File: src/rtl/fetch_pkg.sv
// Fetch-stage shared defaults and the queued entry type; no logic, no latency,
// no flow control of its own.
package fetch_pkg;
    localparam int ADDR_W = 8;
    localparam int INSTR_W = 32;
    localparam logic [7:0] RESET_PC = 8'h00;
    localparam int QDEPTH = 2;
    localparam int PC_STEP = 4;

    typedef struct packed {
        logic [INSTR_W-1:0] instr;
        logic [ADDR_W-1:0]  pc;
    } fetch_entry_t;
endpackage

File: src/rtl/fetch_queue.sv
// Synchronous FIFO of fetch entries; head is registered storage, so no input reaches it combinationally.
// Push is refused while full unless a pop frees a slot the same cycle; flush dominates push and pop.
module fetch_queue
    import fetch_pkg::*;
#(
    parameter type entry_t = fetch_entry_t,
    parameter int  DEPTH   = QDEPTH
) (
    input  logic                       clk,
    input  logic                       rst,
    input  logic                       push,
    input  logic                       pop,
    input  logic                       flush,
    input  entry_t                     wr_data,
    output entry_t                     head,
    output logic [$clog2(DEPTH+1)-1:0] count
);
    localparam int PW = $clog2(DEPTH);
    localparam int CW = $clog2(DEPTH + 1);

    entry_t        mem [DEPTH];
    logic [PW-1:0] rd_ptr;
    logic [PW-1:0] wr_ptr;
    logic          do_push;
    logic          do_pop;

    assign do_pop  = pop && (count != '0);
    assign do_push = push && ((count != CW'(DEPTH)) || do_pop);
    assign head    = mem[rd_ptr];

    always_ff @(posedge clk) begin
        if (rst) begin
            for (int i = 0; i < DEPTH; i++) begin
                mem[i] <= '0;
            end
            rd_ptr <= '0;
            wr_ptr <= '0;
            count  <= '0;
        end else if (flush) begin
            // Storage is left as-is: stale words sit behind count == 0 and stay non-X.
            rd_ptr <= '0;
            wr_ptr <= '0;
            count  <= '0;
        end else begin
            if (do_push) begin
                mem[wr_ptr] <= wr_data;
                wr_ptr      <= wr_ptr + PW'(1);
            end
            if (do_pop) begin
                rd_ptr <= rd_ptr + PW'(1);
            end
            case ({do_push, do_pop})
                2'b10:   count <= count + CW'(1);
                2'b01:   count <= count - CW'(1);
                default: count <= count;
            endcase
        end
    end
endmodule

File: src/rtl/instr_fetch.sv
// Fetch stage: PC register drives imem_addr; fetched words reach out_* one cycle after the push.
// Decoder back-pressure fills the queue and then freezes the PC; a redirect flushes and costs one bubble.
module instr_fetch #(
    parameter int                ADDR_W   = fetch_pkg::ADDR_W,
    parameter int                INSTR_W  = fetch_pkg::INSTR_W,
    parameter logic [ADDR_W-1:0] RESET_PC = fetch_pkg::RESET_PC,
    parameter int                QDEPTH   = fetch_pkg::QDEPTH
) (
    input  logic               clk,
    input  logic               rst,
    output logic [ADDR_W-1:0]  imem_addr,
    input  logic [INSTR_W-1:0] imem_rdata,
    input  logic               redirect_valid,
    input  logic [ADDR_W-1:0]  redirect_pc,
    output logic               out_valid,
    input  logic               out_ready,
    output logic [INSTR_W-1:0] out_instr,
    output logic [ADDR_W-1:0]  out_pc,
    output logic [ADDR_W-1:0]  out_pc_plus4
);
    localparam int CW = $clog2(QDEPTH + 1);
    localparam logic [ADDR_W-1:0] STEP = ADDR_W'(fetch_pkg::PC_STEP);

    typedef struct packed {
        logic [INSTR_W-1:0] instr;
        logic [ADDR_W-1:0]  pc;
    } entry_t;

    logic [ADDR_W-1:0] pc;
    logic [ADDR_W-1:0] redirect_aligned;
    logic [CW-1:0]     q_count;
    logic              push;
    logic              pop;
    entry_t            wr_entry;
    entry_t            head;

    assign redirect_aligned = redirect_pc & ~ADDR_W'(3);
    assign imem_addr        = pc;
    assign out_valid        = (q_count != '0);
    assign pop              = out_valid && out_ready;
    // Taking out_ready into push lets a full queue keep streaming at one word per cycle.
    assign push             = !redirect_valid && ((q_count != CW'(QDEPTH)) || pop);
    assign wr_entry         = '{instr: imem_rdata, pc: pc};

    assign out_instr    = head.instr;
    assign out_pc       = head.pc;
    assign out_pc_plus4 = head.pc + STEP;

    always_ff @(posedge clk) begin
        if (rst) begin
            pc <= RESET_PC;
        end else if (redirect_valid) begin
            pc <= redirect_aligned;
        end else if (push) begin
            pc <= pc + STEP;
        end
    end

    fetch_queue #(
        .entry_t (entry_t),
        .DEPTH   (QDEPTH)
    ) u_queue (
        .clk     (clk),
        .rst     (rst),
        .push    (push),
        .pop     (pop),
        .flush   (redirect_valid),
        .wr_data (wr_entry),
        .head    (head),
        .count   (q_count)
    );
endmodule

File: config.mk
export PLATFORM = asap7
export DESIGN_NAME = instr_fetch
export DESIGN_NICKNAME = d
export VERILOG_FILES = /design/src/rtl/fetch_pkg.sv /design/src/rtl/fetch_queue.sv /design/src/rtl/instr_fetch.sv
export SDC_FILE = /design/constraint.sdc
export NUM_CORES = 1
export LEC_CHECK = 0
export ABC_CLOCK_PERIOD_IN_PS = 725
export BUFFER_PORTS_ARGS = -buffer_cell BUFx2_ASAP7_75t_R
export CORE_UTILIZATION = 39
export CORNER = WC
export CTS_BUF_LIST = BUFx8_ASAP7_75t_R
export DETAILED_ROUTE_END_ITERATION = 8
export SETUP_SLACK_MARGIN = 50.0
export SLEW_MARGIN = 40
export SYNTH_ARGS = -nofsm -noshare
export SYNTH_HDL_FRONTEND = slang
export SYNTH_SLANG_ARGS = --single-unit
File: constraint.sdc
# times in ps, capacitances in fF
create_clock -name clk -period 725 [get_ports clk]
set_input_delay 108.75 -clock clk [delete_from_list [all_inputs] [get_ports clk]]
set_output_delay 108.75 -clock clk [all_outputs]
set_load 3 [all_outputs]
File: asap7_excerpts/config.mk
# Some lines of asap7/config.mk
# A value set with ?= is a default, which the design's own settings replace.
export DONT_USE_CELLS          = *x1p*_ASAP7* *xp*_ASAP7*
export DONT_USE_CELLS          += SDF* ICG*
export IO_PLACER_H             ?= M4
export IO_PLACER_V             ?= M5
export MIN_ROUTING_LAYER       ?= M2
export MIN_CLK_ROUTING_LAYER   ?= M4
export MAX_ROUTING_LAYER       ?= M7
File: asap7_excerpts/tech.lef
# Some lines of asap7/lef/asap7_tech_1x_201209.lef
LAYER M2
  TYPE ROUTING ;
  DIRECTION HORIZONTAL ;
  WIDTH 0.018 ;
  PITCH 0.045 0.036 ;
END M2
LAYER M3
  TYPE ROUTING ;
  DIRECTION VERTICAL ;
  PITCH 0.036 ;
  WIDTH 0.018 ;
END M3
LAYER M4
  TYPE ROUTING ;
  DIRECTION HORIZONTAL ;
  PITCH 0.048 ;
  WIDTH 0.024 ;
END M4
LAYER M5
  TYPE ROUTING ;
  DIRECTION VERTICAL ;
  PITCH 0.048 ;
  WIDTH 0.024 ;
END M5
LAYER M6
  TYPE ROUTING ;
  DIRECTION HORIZONTAL ;
  PITCH 0.064 ;
  WIDTH 0.032 ;
END M6
LAYER M7
  TYPE ROUTING ;
  DIRECTION VERTICAL ;
  PITCH 0.064 ;
  WIDTH 0.032 ;
  TYPE ROUTING ;
  DIRECTION VERTICAL ;
END M7
# Some lines of asap7/lef/asap7sc7p5t_28_R_1x_220121a.lef
SITE asap7sc7p5t
  CLASS CORE ;
  SIZE 0.054 BY 0.270 ;
END asap7sc7p5t
File: asap7_excerpts/setRC.tcl
# Some lines of asap7/setRC.tcl
# Resistance in kohm and capacitance in fF, per um of wire. Final timing uses extracted values instead.
set_layer_rc -layer M2 -resistance 4.62311E-02 -capacitance 1.84542E-01
set_layer_rc -layer M3 -resistance 3.63251E-02 -capacitance 1.53955E-01
set_layer_rc -layer M4 -resistance 2.03083E-02 -capacitance 1.89434E-01
set_layer_rc -layer M5 -resistance 1.93005E-02 -capacitance 1.71593E-01
set_layer_rc -layer M6 -resistance 1.18619E-02 -capacitance 1.76146E-01
set_layer_rc -layer M7 -resistance 1.25311E-02 -capacitance 1.47030E-01
set_wire_rc -signal -resistance 3.23151E-02 -capacitance 1.73323E-01
set_wire_rc -clock -resistance 5.13971E-02 -capacitance 1.44549E-01
File: asap7_excerpts/cells.lib
/* Excerpt of the cell library that the flow read, with its values unchanged. It holds, for a
   selection of cell families, the type with the most total area after synthesis (run 1). Some cells
   of the worst setup path after layout (run 1) are included. Some of that path's arcs have their
   delay table, with only the index points near the path's slews and loads. Further tables are
   examples, with their first few index points only. Units and nominal conditions, the same in each
   file, are given once. Everything else is left out. */
/* asap7/lib/NLDM/asap7sc7p5t_AO_RVT_SS_nldm_211120.lib.gz */
library (asap7sc7p5t_AO_RVT_SS_nldm_211120) {
  delay_model : table_lookup;
  capacitive_load_unit (1,ff);
  leakage_power_unit : "1pW";
  time_unit : "1ps";
  voltage_unit : "1V";
  input_threshold_pct_fall : 50;
  input_threshold_pct_rise : 50;
  nom_temperature : 100;
  nom_voltage : 0.63;
  output_threshold_pct_fall : 50;
  output_threshold_pct_rise : 50;
  slew_lower_threshold_pct_fall : 10;
  slew_lower_threshold_pct_rise : 10;
  slew_upper_threshold_pct_fall : 90;
  slew_upper_threshold_pct_rise : 90;
  operating_conditions (PVT_0P63V_100C) {
    process : 1;
    temperature : 100;
    voltage : 0.63;
  }
  lu_table_template (delay_template_7x7_x1) {
    variable_1 : input_net_transition;
    variable_2 : total_output_net_capacitance;
  }
  cell (AO21x1_ASAP7_75t_R) {
    area : 0.08748;
    pin (Y) {
      direction : output;
      function : "(A1 * A2) + (B)";
      timing () {
        related_pin : "A2";
        timing_sense : positive_unate;
        timing_type : combinational;
        cell_fall (delay_template_7x7_x1) {
          index_1 ("20, 40, 80");
          index_2 ("2.88, 5.76");
          values ( \
            "45.1823, 59.6192", \
            "50.8931, 65.2625", \
            "59.4184, 74.1947" \
          );
        }
      }
    }
    pin (A1) {
      direction : input;
      capacitance : 0.514506;
      rise_capacitance : 0.514506;
      fall_capacitance : 0.50706;
    }
    pin (A2) {
      direction : input;
      capacitance : 0.528252;
      rise_capacitance : 0.528014;
      fall_capacitance : 0.528252;
    }
    pin (B) {
      direction : input;
      capacitance : 0.529141;
      rise_capacitance : 0.525341;
      fall_capacitance : 0.529141;
    }
  }
  cell (AO32x1_ASAP7_75t_R) {
    area : 0.11664;
    leakage_power () {
      value : 1602.66;
    }
    pin (Y) {
      direction : output;
      function : "(A1 * A2 * A3) + (B1 * B2)";
    }
    pin (A1) {
      direction : input;
      capacitance : 0.466978;
      rise_capacitance : 0.464106;
      fall_capacitance : 0.466978;
    }
    pin (A2) {
      direction : input;
      capacitance : 0.382854;
      rise_capacitance : 0.382854;
      fall_capacitance : 0.380172;
    }
    pin (A3) {
      direction : input;
      capacitance : 0.431154;
      rise_capacitance : 0.431154;
      fall_capacitance : 0.427334;
    }
    pin (B1) {
      direction : input;
      capacitance : 0.415392;
      rise_capacitance : 0.415392;
      fall_capacitance : 0.415157;
    }
    pin (B2) {
      direction : input;
      capacitance : 0.373094;
      rise_capacitance : 0.373094;
      fall_capacitance : 0.368904;
    }
  }
}
/* asap7/lib/NLDM/asap7sc7p5t_INVBUF_RVT_SS_nldm_220122.lib.gz */
library (asap7sc7p5t_INVBUF_RVT_SS_nldm_211120) {
  lu_table_template (delay_template_7x7_x1) {
    variable_1 : input_net_transition;
    variable_2 : total_output_net_capacitance;
  }
  cell (BUFx6f_ASAP7_75t_R) {
    area : 0.1458;
    pin (Y) {
      direction : output;
      function : "A";
      timing () {
        related_pin : "A";
        timing_sense : positive_unate;
        timing_type : combinational;
        cell_fall (delay_template_7x7_x1) {
          index_1 ("40, 80");
          index_2 ("5.76, 11.52, 23.04");
          values ( \
            "39.0962, 44.7122, 54.6717", \
            "49.4843, 55.4354, 65.6246" \
          );
        }
      }
    }
    pin (A) {
      direction : input;
      capacitance : 1.11924;
      rise_capacitance : 1.11924;
      fall_capacitance : 1.11802;
    }
  }
  cell (INVx3_ASAP7_75t_R) {
    area : 0.0729;
    pin (Y) {
      direction : output;
      function : "!A";
      timing () {
        related_pin : "A";
        timing_sense : negative_unate;
        timing_type : combinational;
        cell_fall (delay_template_7x7_x1) {
          index_1 ("80, 160");
          index_2 ("11.52, 23.04");
          values ( \
            "49.9321, 70.5074", \
            "68.9588, 97.2567" \
          );
        }
      }
    }
    pin (A) {
      direction : input;
      capacitance : 1.64217;
      rise_capacitance : 1.64217;
      fall_capacitance : 1.6398;
    }
  }
}
/* asap7/lib/NLDM/asap7sc7p5t_OA_RVT_SS_nldm_211120.lib.gz */
library (asap7sc7p5t_OA_RVT_SS_nldm_211120) {
  power_lut_template (power_template_7x7_x1) {
    variable_1 : input_transition_time;
    variable_2 : total_output_net_capacitance;
  }
  cell (OA21x2_ASAP7_75t_R) {
    area : 0.10206;
    leakage_power () {
      value : 2495.68;
    }
    pin (Y) {
      direction : output;
      function : "(A1 * B) + (A2 * B)";
      internal_power () {
        related_pin : "B";
        when : "(!A1 * A2)";
        rise_power (power_template_7x7_x1) {
          index_1 ("5, 10");
          index_2 ("1.44, 2.88, 5.76");
          values ( \
            "0.137654, 0.143701, 0.149335", \
            "0.135728, 0.141562, 0.147293" \
          );
        }
      }
    }
    pin (A1) {
      direction : input;
      capacitance : 0.513005;
      rise_capacitance : 0.508331;
      fall_capacitance : 0.513005;
    }
    pin (A2) {
      direction : input;
      capacitance : 0.542924;
      rise_capacitance : 0.542924;
      fall_capacitance : 0.542145;
    }
    pin (B) {
      direction : input;
      capacitance : 0.531608;
      rise_capacitance : 0.531608;
      fall_capacitance : 0.525547;
    }
  }
}
/* asap7/lib/NLDM/asap7sc7p5t_SEQ_RVT_SS_nldm_220123.lib */
library (asap7sc7p5t_SEQ_RVT_SS_nldm_220123) {
  lu_table_template (delay_template_7x7) {
    variable_1 : input_net_transition;
    variable_2 : total_output_net_capacitance;
  }
  power_lut_template (passive_power_template_7x1) {
    variable_1 : input_transition_time;
  }
  cell (DFFHQNx1_ASAP7_75t_R) {
    area : 0.2916;
    leakage_power () {
      value : 3148.24;
    }
    pin (QN) {
      direction : output;
      function : "IQN";
      timing () {
        related_pin : "CLK";
        timing_sense : non_unate;
        timing_type : rising_edge;
        cell_rise (delay_template_7x7) {
          index_1 ("10, 20, 40");
          index_2 ("5.76, 11.52");
          values ( \
            "111.962, 149.964", \
            "115.641, 153.635", \
            "122.435, 160.434" \
          );
        }
      }
    }
    pin (CLK) {
      direction : input;
      capacitance : 0.446638;
      rise_capacitance : 0.446567;
      fall_capacitance : 0.446638;
      internal_power () {
        when : "(!D * !QN)";
        fall_power (passive_power_template_7x1) {
          index_1 ("5, 10");
          values ( \
            "0.451302, 0.449199" \
          );
        }
      }
    }
    pin (D) {
      direction : input;
      capacitance : 0.524726;
      rise_capacitance : 0.524726;
      fall_capacitance : 0.518657;
    }
    ff (IQN,IQNN) {
      clocked_on : "CLK";
      next_state : "!D";
    }
  }
}
/* asap7/lib/NLDM/asap7sc7p5t_SIMPLE_RVT_SS_nldm_211120.lib.gz */
library (asap7sc7p5t_SIMPLE_RVT_SS_nldm_211120) {
  lu_table_template (delay_template_7x7_x1) {
    variable_1 : input_net_transition;
    variable_2 : total_output_net_capacitance;
  }
  cell (OR3x1_ASAP7_75t_R) {
    area : 0.08748;
    pin (Y) {
      direction : output;
      function : "(A) + (B) + (C)";
      timing () {
        related_pin : "B";
        timing_sense : positive_unate;
        timing_type : combinational;
        cell_fall (delay_template_7x7_x1) {
          index_1 ("20, 40, 80, 160");
          index_2 ("1.44, 2.88");
          values ( \
            "51.1394, 60.1678", \
            "55.5064, 64.4964", \
            "63.2275, 72.5394", \
            "74.3146, 83.9435" \
          );
        }
      }
    }
    pin (A) {
      direction : input;
      capacitance : 0.549179;
      rise_capacitance : 0.549179;
      fall_capacitance : 0.548439;
    }
    pin (B) {
      direction : input;
      capacitance : 0.510903;
      rise_capacitance : 0.504309;
      fall_capacitance : 0.510903;
    }
    pin (C) {
      direction : input;
      capacitance : 0.511424;
      rise_capacitance : 0.50249;
      fall_capacitance : 0.511424;
    }
  }
}
# The excerpt's cells in the synthesized netlist (run 1)
[synth_cell_usage]
columns = ["lib_cell", "n", "total_area_um2"]
rows = [
  ["DFFHQNx1", 87, 25.369],
  ["OA21x2", 78, 7.961],
  ["AO32x1", 35, 4.082],
  ["AO21x1", 10, 0.875],
  ["BUFx6f", 6, 0.875],
  ["OR3x1", 9, 0.787],
  ["other types (21)", 243, 21.695],
  ["total", 468, 61.644],
]

# Cell delays on the worst setup path of the routed design (run 1)
# Loads are pin plus wire capacitance. Wire resistance can move a delay away from a plain table lookup.
[layout_launch]
path_kind = "reg2out"
launch_clk_at_ps = 76.6
[layout_path_arcs]
columns = ["lib_cell", "arc", "edges", "wire_delay_in_ps", "input_transition_ps", "output_load_fF", "arc_delay_ps"]
rows = [
  ["DFFHQNx1", "CLK -> QN", "rise -> rise", 0.0, 24.4, 6.97, 124.7],
  ["INVx3", "A -> Y", "rise -> fall", 0.3, 117.3, 14.14, 63.4],
  ["BUFx6f", "A -> Y", "fall -> fall", 0.9, 76.1, 11.47, 53.6],
  ["AO21x1", "A2 -> Y", "fall -> fall", 1.2, 29.9, 3.17, 49.4],
  ["OR3x1", "B -> Y", "fall -> fall", 0.2, 40.2, 1.66, 56.9],
  ["XNOR2x1", "B -> Y", "fall -> fall", 0.1, 28.7, 0.80, 34.3],
  ["BUFx2", "A -> Y", "fall -> fall", 0.1, 19.9, 3.28, 38.4],
]
[layout_path_end]
arrival_time_ps = 500.8
required_ps = 616.2
slack_ps = 115.5

==> results.cfg, run 1 <==
[power_and_ir_drop]
internal_power_w = 0.000182
p_switching_w = 0.0000626
combPwrFrac_pct = 17.5
p_sw_share_pct = 25.5
pwr-share-clk_pct = 31.4
p_leak_nw = 892
seq_power_share_pct = 51.0
vdd_ir_drop_max_uv = 1030
power_w = 0.000246
power_density_nw_per_um2 = 3640

[timing]
fin_setup_tns_ps = 0
fin_crit_sh_pct = 84.1
max_freq_ghz = 1.64
slew_violations = 0
rsz0062_at_grt = no
finalCriticalPeriod_ps = 610
setup_viol = 0
tightest_slew_ps = 152
slew_headroom_pct = 52.6
holdWs_ps = 62.4
hold_viol_final = 0
fin_skew_ps = 4.42

[logic_synthesis]
synth_cells = 468
synth-compound-area-share_pct = 31.6
netlist_area_um2 = 61.6
ys_async_sr_fraction_pct = 0
synth_adder_area_share_pct = 0
syn_area_per_cell_um2 = 0.132
synthDistinctLibCells = 27
synth_comb_area_leader = compound AO/OA/AOI/OAI gates
yosysWarningCount = 1
synth_xor_area_share_pct = 1.32
ys_ff_latch = 87
synthSimpleGateAreaFrac_pct = 10.4
ys_seq_area_share_pct = 41.2
ys.flop_type = DFFHQNx1

[placed_design]
routabilityCongestion = 0.524
numPortBuffers = 92
dp_hpwl_um = 829
dpl.cell_count = 590
dpl_cell_area_um2 = 65.1

[route]
wl_m3_um = 556
routed_wl_um = 1170
drcViolationCount = 0
dr.first_iter.drc_count = 104
via_per_inst = 6.68
drt-pass1-iter-count = 3
m4_length_um = 92
routedWlPerCell_um = 1.92
vias = 4061
m2Wirelength_um = 455
ant_nets = 0

[setup_path]
crit_fanout = 15
worst_r2r_endpoint = u_queue.mem[1][24]
cp.arrival_ps = 501
r2r_start = u_queue.count[1]
path_buf_inv = 3
slowest_delay_ps = 125
path_delay_family = buffers and inverters
endpoint_kind = output pin
reg2reg_slack_ps = 293
critical_path_class = register to output pin
worstSetupStartpointType = register
worst-endpoint-required_ps = 616
reg2regPathDepth = 4
slowest_stage = DFFHQNx1
path_cells = INVx3 > BUFx6f > AO21x1 > OR3x1 > XNOR2x1 > BUFx2

[grt]
track_usage_pct = 6.89
m2_usage_pct = 14.5
grt-busiest-layer = M2
use_m4_pct = 2.41
grt_pass1_wl_um = 1850
grt_max_degree = 37
use_m3_pct = 13.4
overflow = 0
grt_pass1_vias = 3925

[finish]
fin_area_um2 = 67.5
drive_above_1_share_pct = 42.1
final_cells = 608
antenna_cells = 0
layout.nets = 555
area_growth_pct = 9.58

[clocking]
cts_max_level = 3
insertion_delay_ps = 77
cts.hold.buffers_added = 0
path_clk_slew_ps = 24
cts_root_buf = BUFx8
cts_tree = built
cts_resized = 0
numCtsBuffers = 9
clockBufferDepth = 2
postCtsSetupBuffers = 0
numClockSinks = 87

[worst_hold_path]
hold_class = input port to register
min_from = redirect_pc[7]
hold_end = imem_addr[7]
worstHoldPathCells = 2

[floorplan]
die_x_um = 14.6
die_h_um = 14.6
die_area_um2 = 212
initial_core_util_pct = 39.6
rows = 46
coreArea_um2 = 156
io_pins = 101

[outcome]
status = finished clean

[run]
max-cap-violations = 0
[synthesized netlist by cell type (all sizes together) (2+ instances only)]
library cell / instances / share of area, %
INV: 51 / 3.7
OR3: 9 / 1.3
XNOR2: 4 / 1.1
AOI21: 4 / 0.76
AO32: 35 / 6.6
OR4: 4 / 0.66
OAI22: 6 / 1.4
AO31: 2 / 0.76
AND3: 8 / 1.1
AO21: 10 / 1.4
AND2: 12 / 1.7
NAND2: 36 / 5.1
NOR2: 2 / 0.28
DFFHQN: 87 / 41
OAI21: 38 / 7.2
BUF: 77 / 12
OA21: 78 / 13
[worst max path at each step]
stage | start | cells past startpoint | to
2_1_floorplan | register | 5 | out_pc_plus4[7]
3_3_place_gp | register | 5 | out_instr[14]
3_5_place_dp | register | 6 | out_pc_plus4[7]
4_1_cts | register | 6 | out_pc_plus4[7]
5_1_grt | register | 6 | out_pc_plus4[7]
6_report | register | 6 | out_pc_plus4[7]
[cell usage in the layout (no fill, tap or decap), drive strengths merged]
cell / synthesis / final
OA31: 1 / 1
OAI22: 6 / 6
TIELO: 1 / 6
DFFHQN: 87 / 87
OA21: 78 / 78
BUF: 77 / 115
XOR2: 1 / 1
AO32: 35 / 35
NAND2: 36 / 36
INV: 51 / 56
OAI21: 38 / 38
NOR2: 2 / 2
OR3: 9 / 9
AND2: 12 / 12
AO21: 10 / 10
AO31: 2 / 2
NOR3: 1 / 1
AOI21: 4 / 4
OA211: 1 / 1
XNOR2: 4 / 4
OR4: 4 / 4
AND3: 8 / 8
[state kept, by name, summed over array words and instances, names as in the netlist, named ones only]
| register | count |
|---|---|
| u_queue.mem | 76 |
| imem_addr | 6 |
| u_queue.count | 2 |
| u_queue.rd_ptr | 1 |
| u_queue.wr_ptr | 1 |
[per-stage QoR]
| step | util (%) | setup slack [ps] |
|---|---|---|
| after floorplan | - | 319 |
| after global placement | 41.6 | 181 |
| after detailed placement | 41.8 | 194 |
| after CTS | 43.2 | 107 |
| after global routing | 43.4 | 87.5 |
| final | 43.4 | 115 |
[cell type report]
class / count / area [um^2]
tap: 92 / 2.68
multi-input combinational: 252 / 26.7
tie: 6 / 0.262
clock buffer: 11 / 1.92
clock inverter: 5 / 0.219
inverter: 51 / 2.30
fill: 824 / 88.0
timing repair buffer: 104 / 8.05
sequential: 87 / 25.4
[metal layers]
layer  up-vias  part of all wire, %
M3         189                   48
M5           0                  5.6
M2        2167                   39
M4          68                  7.9
M7           -                    0
M1        1637                    -
M6           0                    0
[logic make-up (layout without fill, tap and decap cells)]
kind of cell	Yosys count	in the layout
and+or+nand+nor	72	72
AOI/OAI and AO/OA	175	175
other	1	6
buffers and inverters	128	171
DFF	87	87
xor gates and xnor gates	5	5
[power by group through the flow]
| stage | Sequential [W] | Clock (W) | Combinational [W] |
|---|---|---|---|
| 6_report | 0.000125 | 0.0000773 | 0.0000431 |
| 4_1_cts | 0.000125 | 0.0000789 | 0.0000432 |
| 2_1_floorplan | 0.000129 | 0 | 0.0000370 |
| 3_3_place_gp | 0.000129 | 0 | 0.0000426 |
| 3_5_place_dp | 0.000129 | 0 | 0.0000431 |
| 5_1_grt | 0.000126 | 0.0000827 | 0.0000455 |
Note: power is estimated with default switching activity, not from simulation.
==> run 2, diff against run 1 <==
--- a/config.mk
+++ b/config.mk
@@ -5,7 +5,7 @@
 export SDC_FILE = /design/constraint.sdc
 export NUM_CORES = 1
 export LEC_CHECK = 0
-export ABC_CLOCK_PERIOD_IN_PS = 725
+export ABC_CLOCK_PERIOD_IN_PS = 571
 export BUFFER_PORTS_ARGS = -buffer_cell BUFx2_ASAP7_75t_R
 export CORE_UTILIZATION = 39
 export CORNER = WC
==> constraint.sdc (replaced) <==
# times in ps, capacitances in fF
create_clock -name clk -period 571 [get_ports clk]
set_input_delay 85.65 -clock clk [delete_from_list [all_inputs] [get_ports clk]]
set_output_delay 85.65 -clock clk [all_outputs]
set_load 3 [all_outputs]
==> run 2 against run 1 <==
  * Utilization up 0.31 points
  * Routed wire length increased by 1.6%
  * Critical path type unchanged
  * First-iteration DRC count rose by 38%
  * Largest power group unchanged
==> results.cfg, run 2 (synthesized netlist as in run 1, its figures left out) <==
[route]
ant_nets = 0
vias = 4178
wl_m3_um = 556
routed_wl_um = 1190
drcViolationCount = 0
dr.first_iter.drc_count = 144
via_per_inst = 6.86
m2Wirelength_um = 473
drt-pass1-iter-count = 4
m4_length_um = 94
routedWlPerCell_um = 1.95

[finish]
final_cells = 609
drive_above_1_share_pct = 42.9
area_growth_pct = 10.4
largest_register_ffs = 76
layout.nets = 558
fillCellCount = 801
seq_area_um2 = 25.4
regMostFlops = u_queue.mem
layout_commonest_cell = BUFx2
antenna_cells = 0
post-route-util_pct = 43.7
final_cell_mix = BUFx2, DFFHQNx1, OA21x2, INVx1, OAI21x1
fin_area_um2 = 68.0
multiInputGateArea_um2 = 26.7

[setup_path]
reg2reg_slack_ps = 167
cp.arrival_ps = 424
critical_path_class = register to output pin
reg2regPathDepth = 5
slowest_stage = DFFHQNx2
r2r_start = u_queue.count[0]
worst-endpoint-required_ps = 485
slowest_delay_ps = 125
endpoint_kind = output pin
path_cells = OR4x1 > OA21x2 > OR3x1 > XNOR2x1 > BUFx3
worst_r2r_endpoint = u_queue.mem[0][14]
worstSetupStartpointType = register
crit_fanout = 8

[timing]
slew_violations = 0
setup_viol = 0
fin_crit_sh_pct = 89.2
fin_skew_ps = 4.80
slew_headroom_pct = 58.9
max_freq_ghz = 1.96
tightest_slew_ps = 132
fin_setup_tns_ps = 0
rsz0062_at_grt = yes
hold_viol_final = 0
finalCriticalPeriod_ps = 510

[floorplan]
die_area_um2 = 212
coreArea_um2 = 156
die_h_um = 14.6
io_pins = 101
die_x_um = 14.6
rows = 46
initial_core_util_pct = 39.6

[clocking]
numClockSinks = 87
cts_max_level = 3
path_clk_slew_ps = 25
numCtsBuffers = 9
cts_root_buf = BUFx8
cts_tree = built
clockBufferDepth = 2
insertion_delay_ps = 77

[grt]
overflow = 0
grt_pass1_vias = 3937
grt_max_degree = 40
track_usage_pct = 6.97
grt_pass1_wl_um = 1880

[run]
max-cap-violations = 0

[placed_design]
dpl_cell_area_um2 = 65.1
dpl.cell_count = 591
routabilityCongestion = 0.523
dp_hpwl_um = 824
numPortBuffers = 92

[power_and_ir_drop]
p_leak_nw = 901
vdd_ir_drop_max_uv = 1370
power_density_nw_per_um2 = 4580
power_w = 0.000311

[worst_hold_path]
hold_class = input port to register
min_from = redirect_pc[7]
hold_end = imem_addr[7]
worstHoldPathCells = 2

[outcome]
status = finished clean
## run 2: cell types whose count changed in the layout (fill, tap and decap cells not counted), sizes merged
cell  change
BUF       +3
INV       -2
## run 2: final cells by class
class | count | share of cell area (%)
inverters | 51 | 3.43
repair buffers | 107 | 12.6
multi-input cells | 252 | 39.3
well taps | 92 | 3.94
flip-flops and latches | 87 | 37.3
tie cells | 6 | 0.386
clock buffers | 11 | 2.83
clock inverters | 3 | 0.214
## run 2: per-layer routing
metal	vias up	part of all wire, %	track usage [%]
M6	0	0	0
M1	1642	-	-
M4	68	7.9	2.26
M5	0	5.5	3.35
M2	2252	40	15.0
M7	-	0	0
M3	216	47	13.5
## run 2: worst max-delay path by stage
stage	start	end	slack (ps)	cells after the start
finish	register	out_pc_plus4[7]	61	5
global route	register	out_pc_plus4[7]	47	5
CTS	register	out_pc_plus4[7]	48	5
detailed placement	register	out_pc_plus4[7]	91	5
global placement	register	out_pc_plus4[7]	96	5
floorplan	register	out_pc_plus4[7]	188	5
## run 2: repair_timing
action / in CTS / in global routing
gates resized for setup: 7 / 2
setup buffers: 0 / 2
hold buffers: 0 / 0
setup endpoints to repair: 32 / 19
pin swaps: 0 / 2
## run 2: critical path: cells and delay by family (launching register included)
family                    cells  cell delay [ps]
AOI/OAI and AO/OA             1               36
buffers and inverters         1               34
DFF                           1              125
and+or+nand+nor               2              118
xor gates and xnor gates      1               33
## run 2: power breakdown
| part | total, W | internal (W) | switching, W |
|---|---|---|---|
| Combinational | 0.0000553 | 0.0000263 | 0.0000284 |
| Sequential | 0.000159 | 0.000153 | 0.00000568 |
| Clock | 0.0000969 | 0.0000519 | 0.0000450 |
## run 2: stage by stage
stage	setup slack [ps]	hold slack, ps
after global placement	95.8	76.8
final	61.4	39.9
after CTS	47.7	37.5
after floorplan	188	74.2
after detailed placement	91.3	77.5
after global routing	47.5	36.4
==> run 3, diff against run 2 <==
--- a/config.mk
+++ b/config.mk
@@ -5,7 +5,7 @@
 export SDC_FILE = /design/constraint.sdc
 export NUM_CORES = 1
 export LEC_CHECK = 0
-export ABC_CLOCK_PERIOD_IN_PS = 571
+export ABC_CLOCK_PERIOD_IN_PS = 515
 export BUFFER_PORTS_ARGS = -buffer_cell BUFx2_ASAP7_75t_R
 export CORE_UTILIZATION = 39
 export CORNER = WC
==> constraint.sdc (replaced) <==
# times in ps, capacitances in fF
create_clock -name clk -period 515 [get_ports clk]
set_input_delay 77.25 -clock clk [delete_from_list [all_inputs] [get_ports clk]]
set_output_delay 77.25 -clock clk [all_outputs]
set_load 3 [all_outputs]
==> run 3 against run 2 <==
  * Clock-buffer cell count fell by 1
  * Clock power grew 6%
  * Sequential share of layout area shrank 0.32 points
  * Setup slack got worse by 35 ps
  * Register-to-register slack worse by 62 ps
  * Critical path type unchanged
  * Highest routed layer unchanged
==> results.cfg, run 3 (synthesized netlist as in run 1, its figures left out) <==
[route]
drt-pass1-iter-count = 4
via_per_inst = 6.74
vias = 4161
routedWlPerCell_um = 1.93
ant_nets = 0
dr.first_iter.drc_count = 60
routed_wl_um = 1190
drcViolationCount = 0

[power_and_ir_drop]
power_w = 0.000341
p_leak_nw = 928
power_density_nw_per_um2 = 4970
vdd_ir_drop_max_uv = 1290

[setup_path]
crit_top_cell = BUFx3
critical_path_class = register to output pin
path_cells = BUFx3 > OR4x1 > OA21x2 > OR3x1 > XNOR2x1 > BUFx3
worst-endpoint-required_ps = 438
cp.arrival_ps = 411
worstSetupStartpointType = register
slowest_delay_ps = 89
crit_fanout = 4
slowest_stage = DFFHQNx1
endpoint_kind = output pin
path_delay_family = simple AND/OR/NAND/NOR gates
path_buf_inv = 2

[finish]
largest_register_ffs = 76
regMostFlops = u_queue.mem
drive_above_1_share_pct = 43.4
antenna_cells = 0
area_growth_pct = 11.3
layout.nets = 565
final_cell_mix = BUFx2, DFFHQNx1, OA21x2, INVx1, OAI21x1
post-route-util_pct = 44.1
layout_commonest_cell = BUFx2
fillCellCount = 822

[timing]
tightest_slew_ps = 173
slew_headroom_pct = 45.8
fin_setup_tns_ps = 0
finalCriticalPeriod_ps = 488
hold_viol_final = 0
fin_crit_sh_pct = 94.8
worst_slack_ps = 26.7
fin_skew_ps = 4.56
slew_violations = 0
setup_viol = 0
max_freq_ghz = 2.05
rsz0062_at_grt = yes

[floorplan]
coreArea_um2 = 156
die_area_um2 = 212
die_x_um = 14.6
io_pins = 101
rows = 46
die_h_um = 14.6
initial_core_util_pct = 39.6

[grt]
track_usage_pct = 7.00
grt_max_degree = 33
use_m4_pct = 2.65
use_m3_pct = 13.1
grt_pass1_vias = 4039
m2_usage_pct = 15.1
grt_pass1_wl_um = 1890
overflow = 0
grt-busiest-layer = M2

[worst_hold_path]
hold_class = input port to register

[placed_design]
numPortBuffers = 92
routabilityCongestion = 0.534
dp_slack_ps = 65.6
dp_hpwl_um = 846

[clocking]
insertion_delay_ps = 77
numClockSinks = 87
cts_max_level = 3
clockBufferDepth = 2
path_clk_slew_ps = 24
cts_root_buf = BUFx8
cts.hold.buffers_added = 0
numCtsBuffers = 9
cts_tree = built

[run]
max-cap-violations = 0

[outcome]
status = finished clean
==> run 3: power by group <==
group / switching, W / internal [W]
Sequential: 0.00000622 / 0.000170
Clock: 0.0000495 / 0.0000530
Combinational: 0.0000316 / 0.0000295
==> run 3: path summary, 6_finish.rpt <==
check,start,to,slack [ps],cells after the start
max,register,out_pc_plus4[7],27,6
min reg2reg,u_queue.mem[0][6],u_queue.mem[0][6],78,1
max reg2reg,u_queue.count[0],u_queue.mem[0][22],105,5
min,redirect_pc[7],imem_addr[7],32,2
==> run 3: cell type report <==
class	instances	area [um^2]	share of cell area, %
clock buffer	10	1.75	2.55
timing repair buffer	114	9.23	13.5
tap	92	2.68	3.91
clock inverter	5	0.233	0.340
multi-input combinational	252	26.8	39.0
sequential	87	25.4	37.0
tie	6	0.262	0.383
inverter	51	2.30	3.36
==> run 3: per-layer routing <==
metal	routed length (um)	vias to the layer above	part of all wire (%)
M2	462	2219	39
M6	0	0	0
M1	-	1657	-
M4	103	72	8.7
M3	548	213	46
M7	0	-	0
M5	73	0	6.1
==> run 3: what timing repair did <==
action | in CTS | in global routing
setup endpoints to repair | 35 | 33
gates resized for setup | 11 | 3
setup buffers | 7 | 1
pin swaps | 2 | 3
==> run 3: stage by stage <==
| step | std cells | hold WS (ps) | area, um^2 |
|---|---|---|---|
| finish | 617 | 31.6 | 68.6 |
| global route | 617 | 27.4 | 68.6 |
| CTS | 616 | 28.5 | 68.4 |
| detailed placement | 594 | 78.3 | 65.5 |
| global placement | 594 | 77.7 | 65.5 |
| floorplan | 473 | 74.2 | 61.9 |
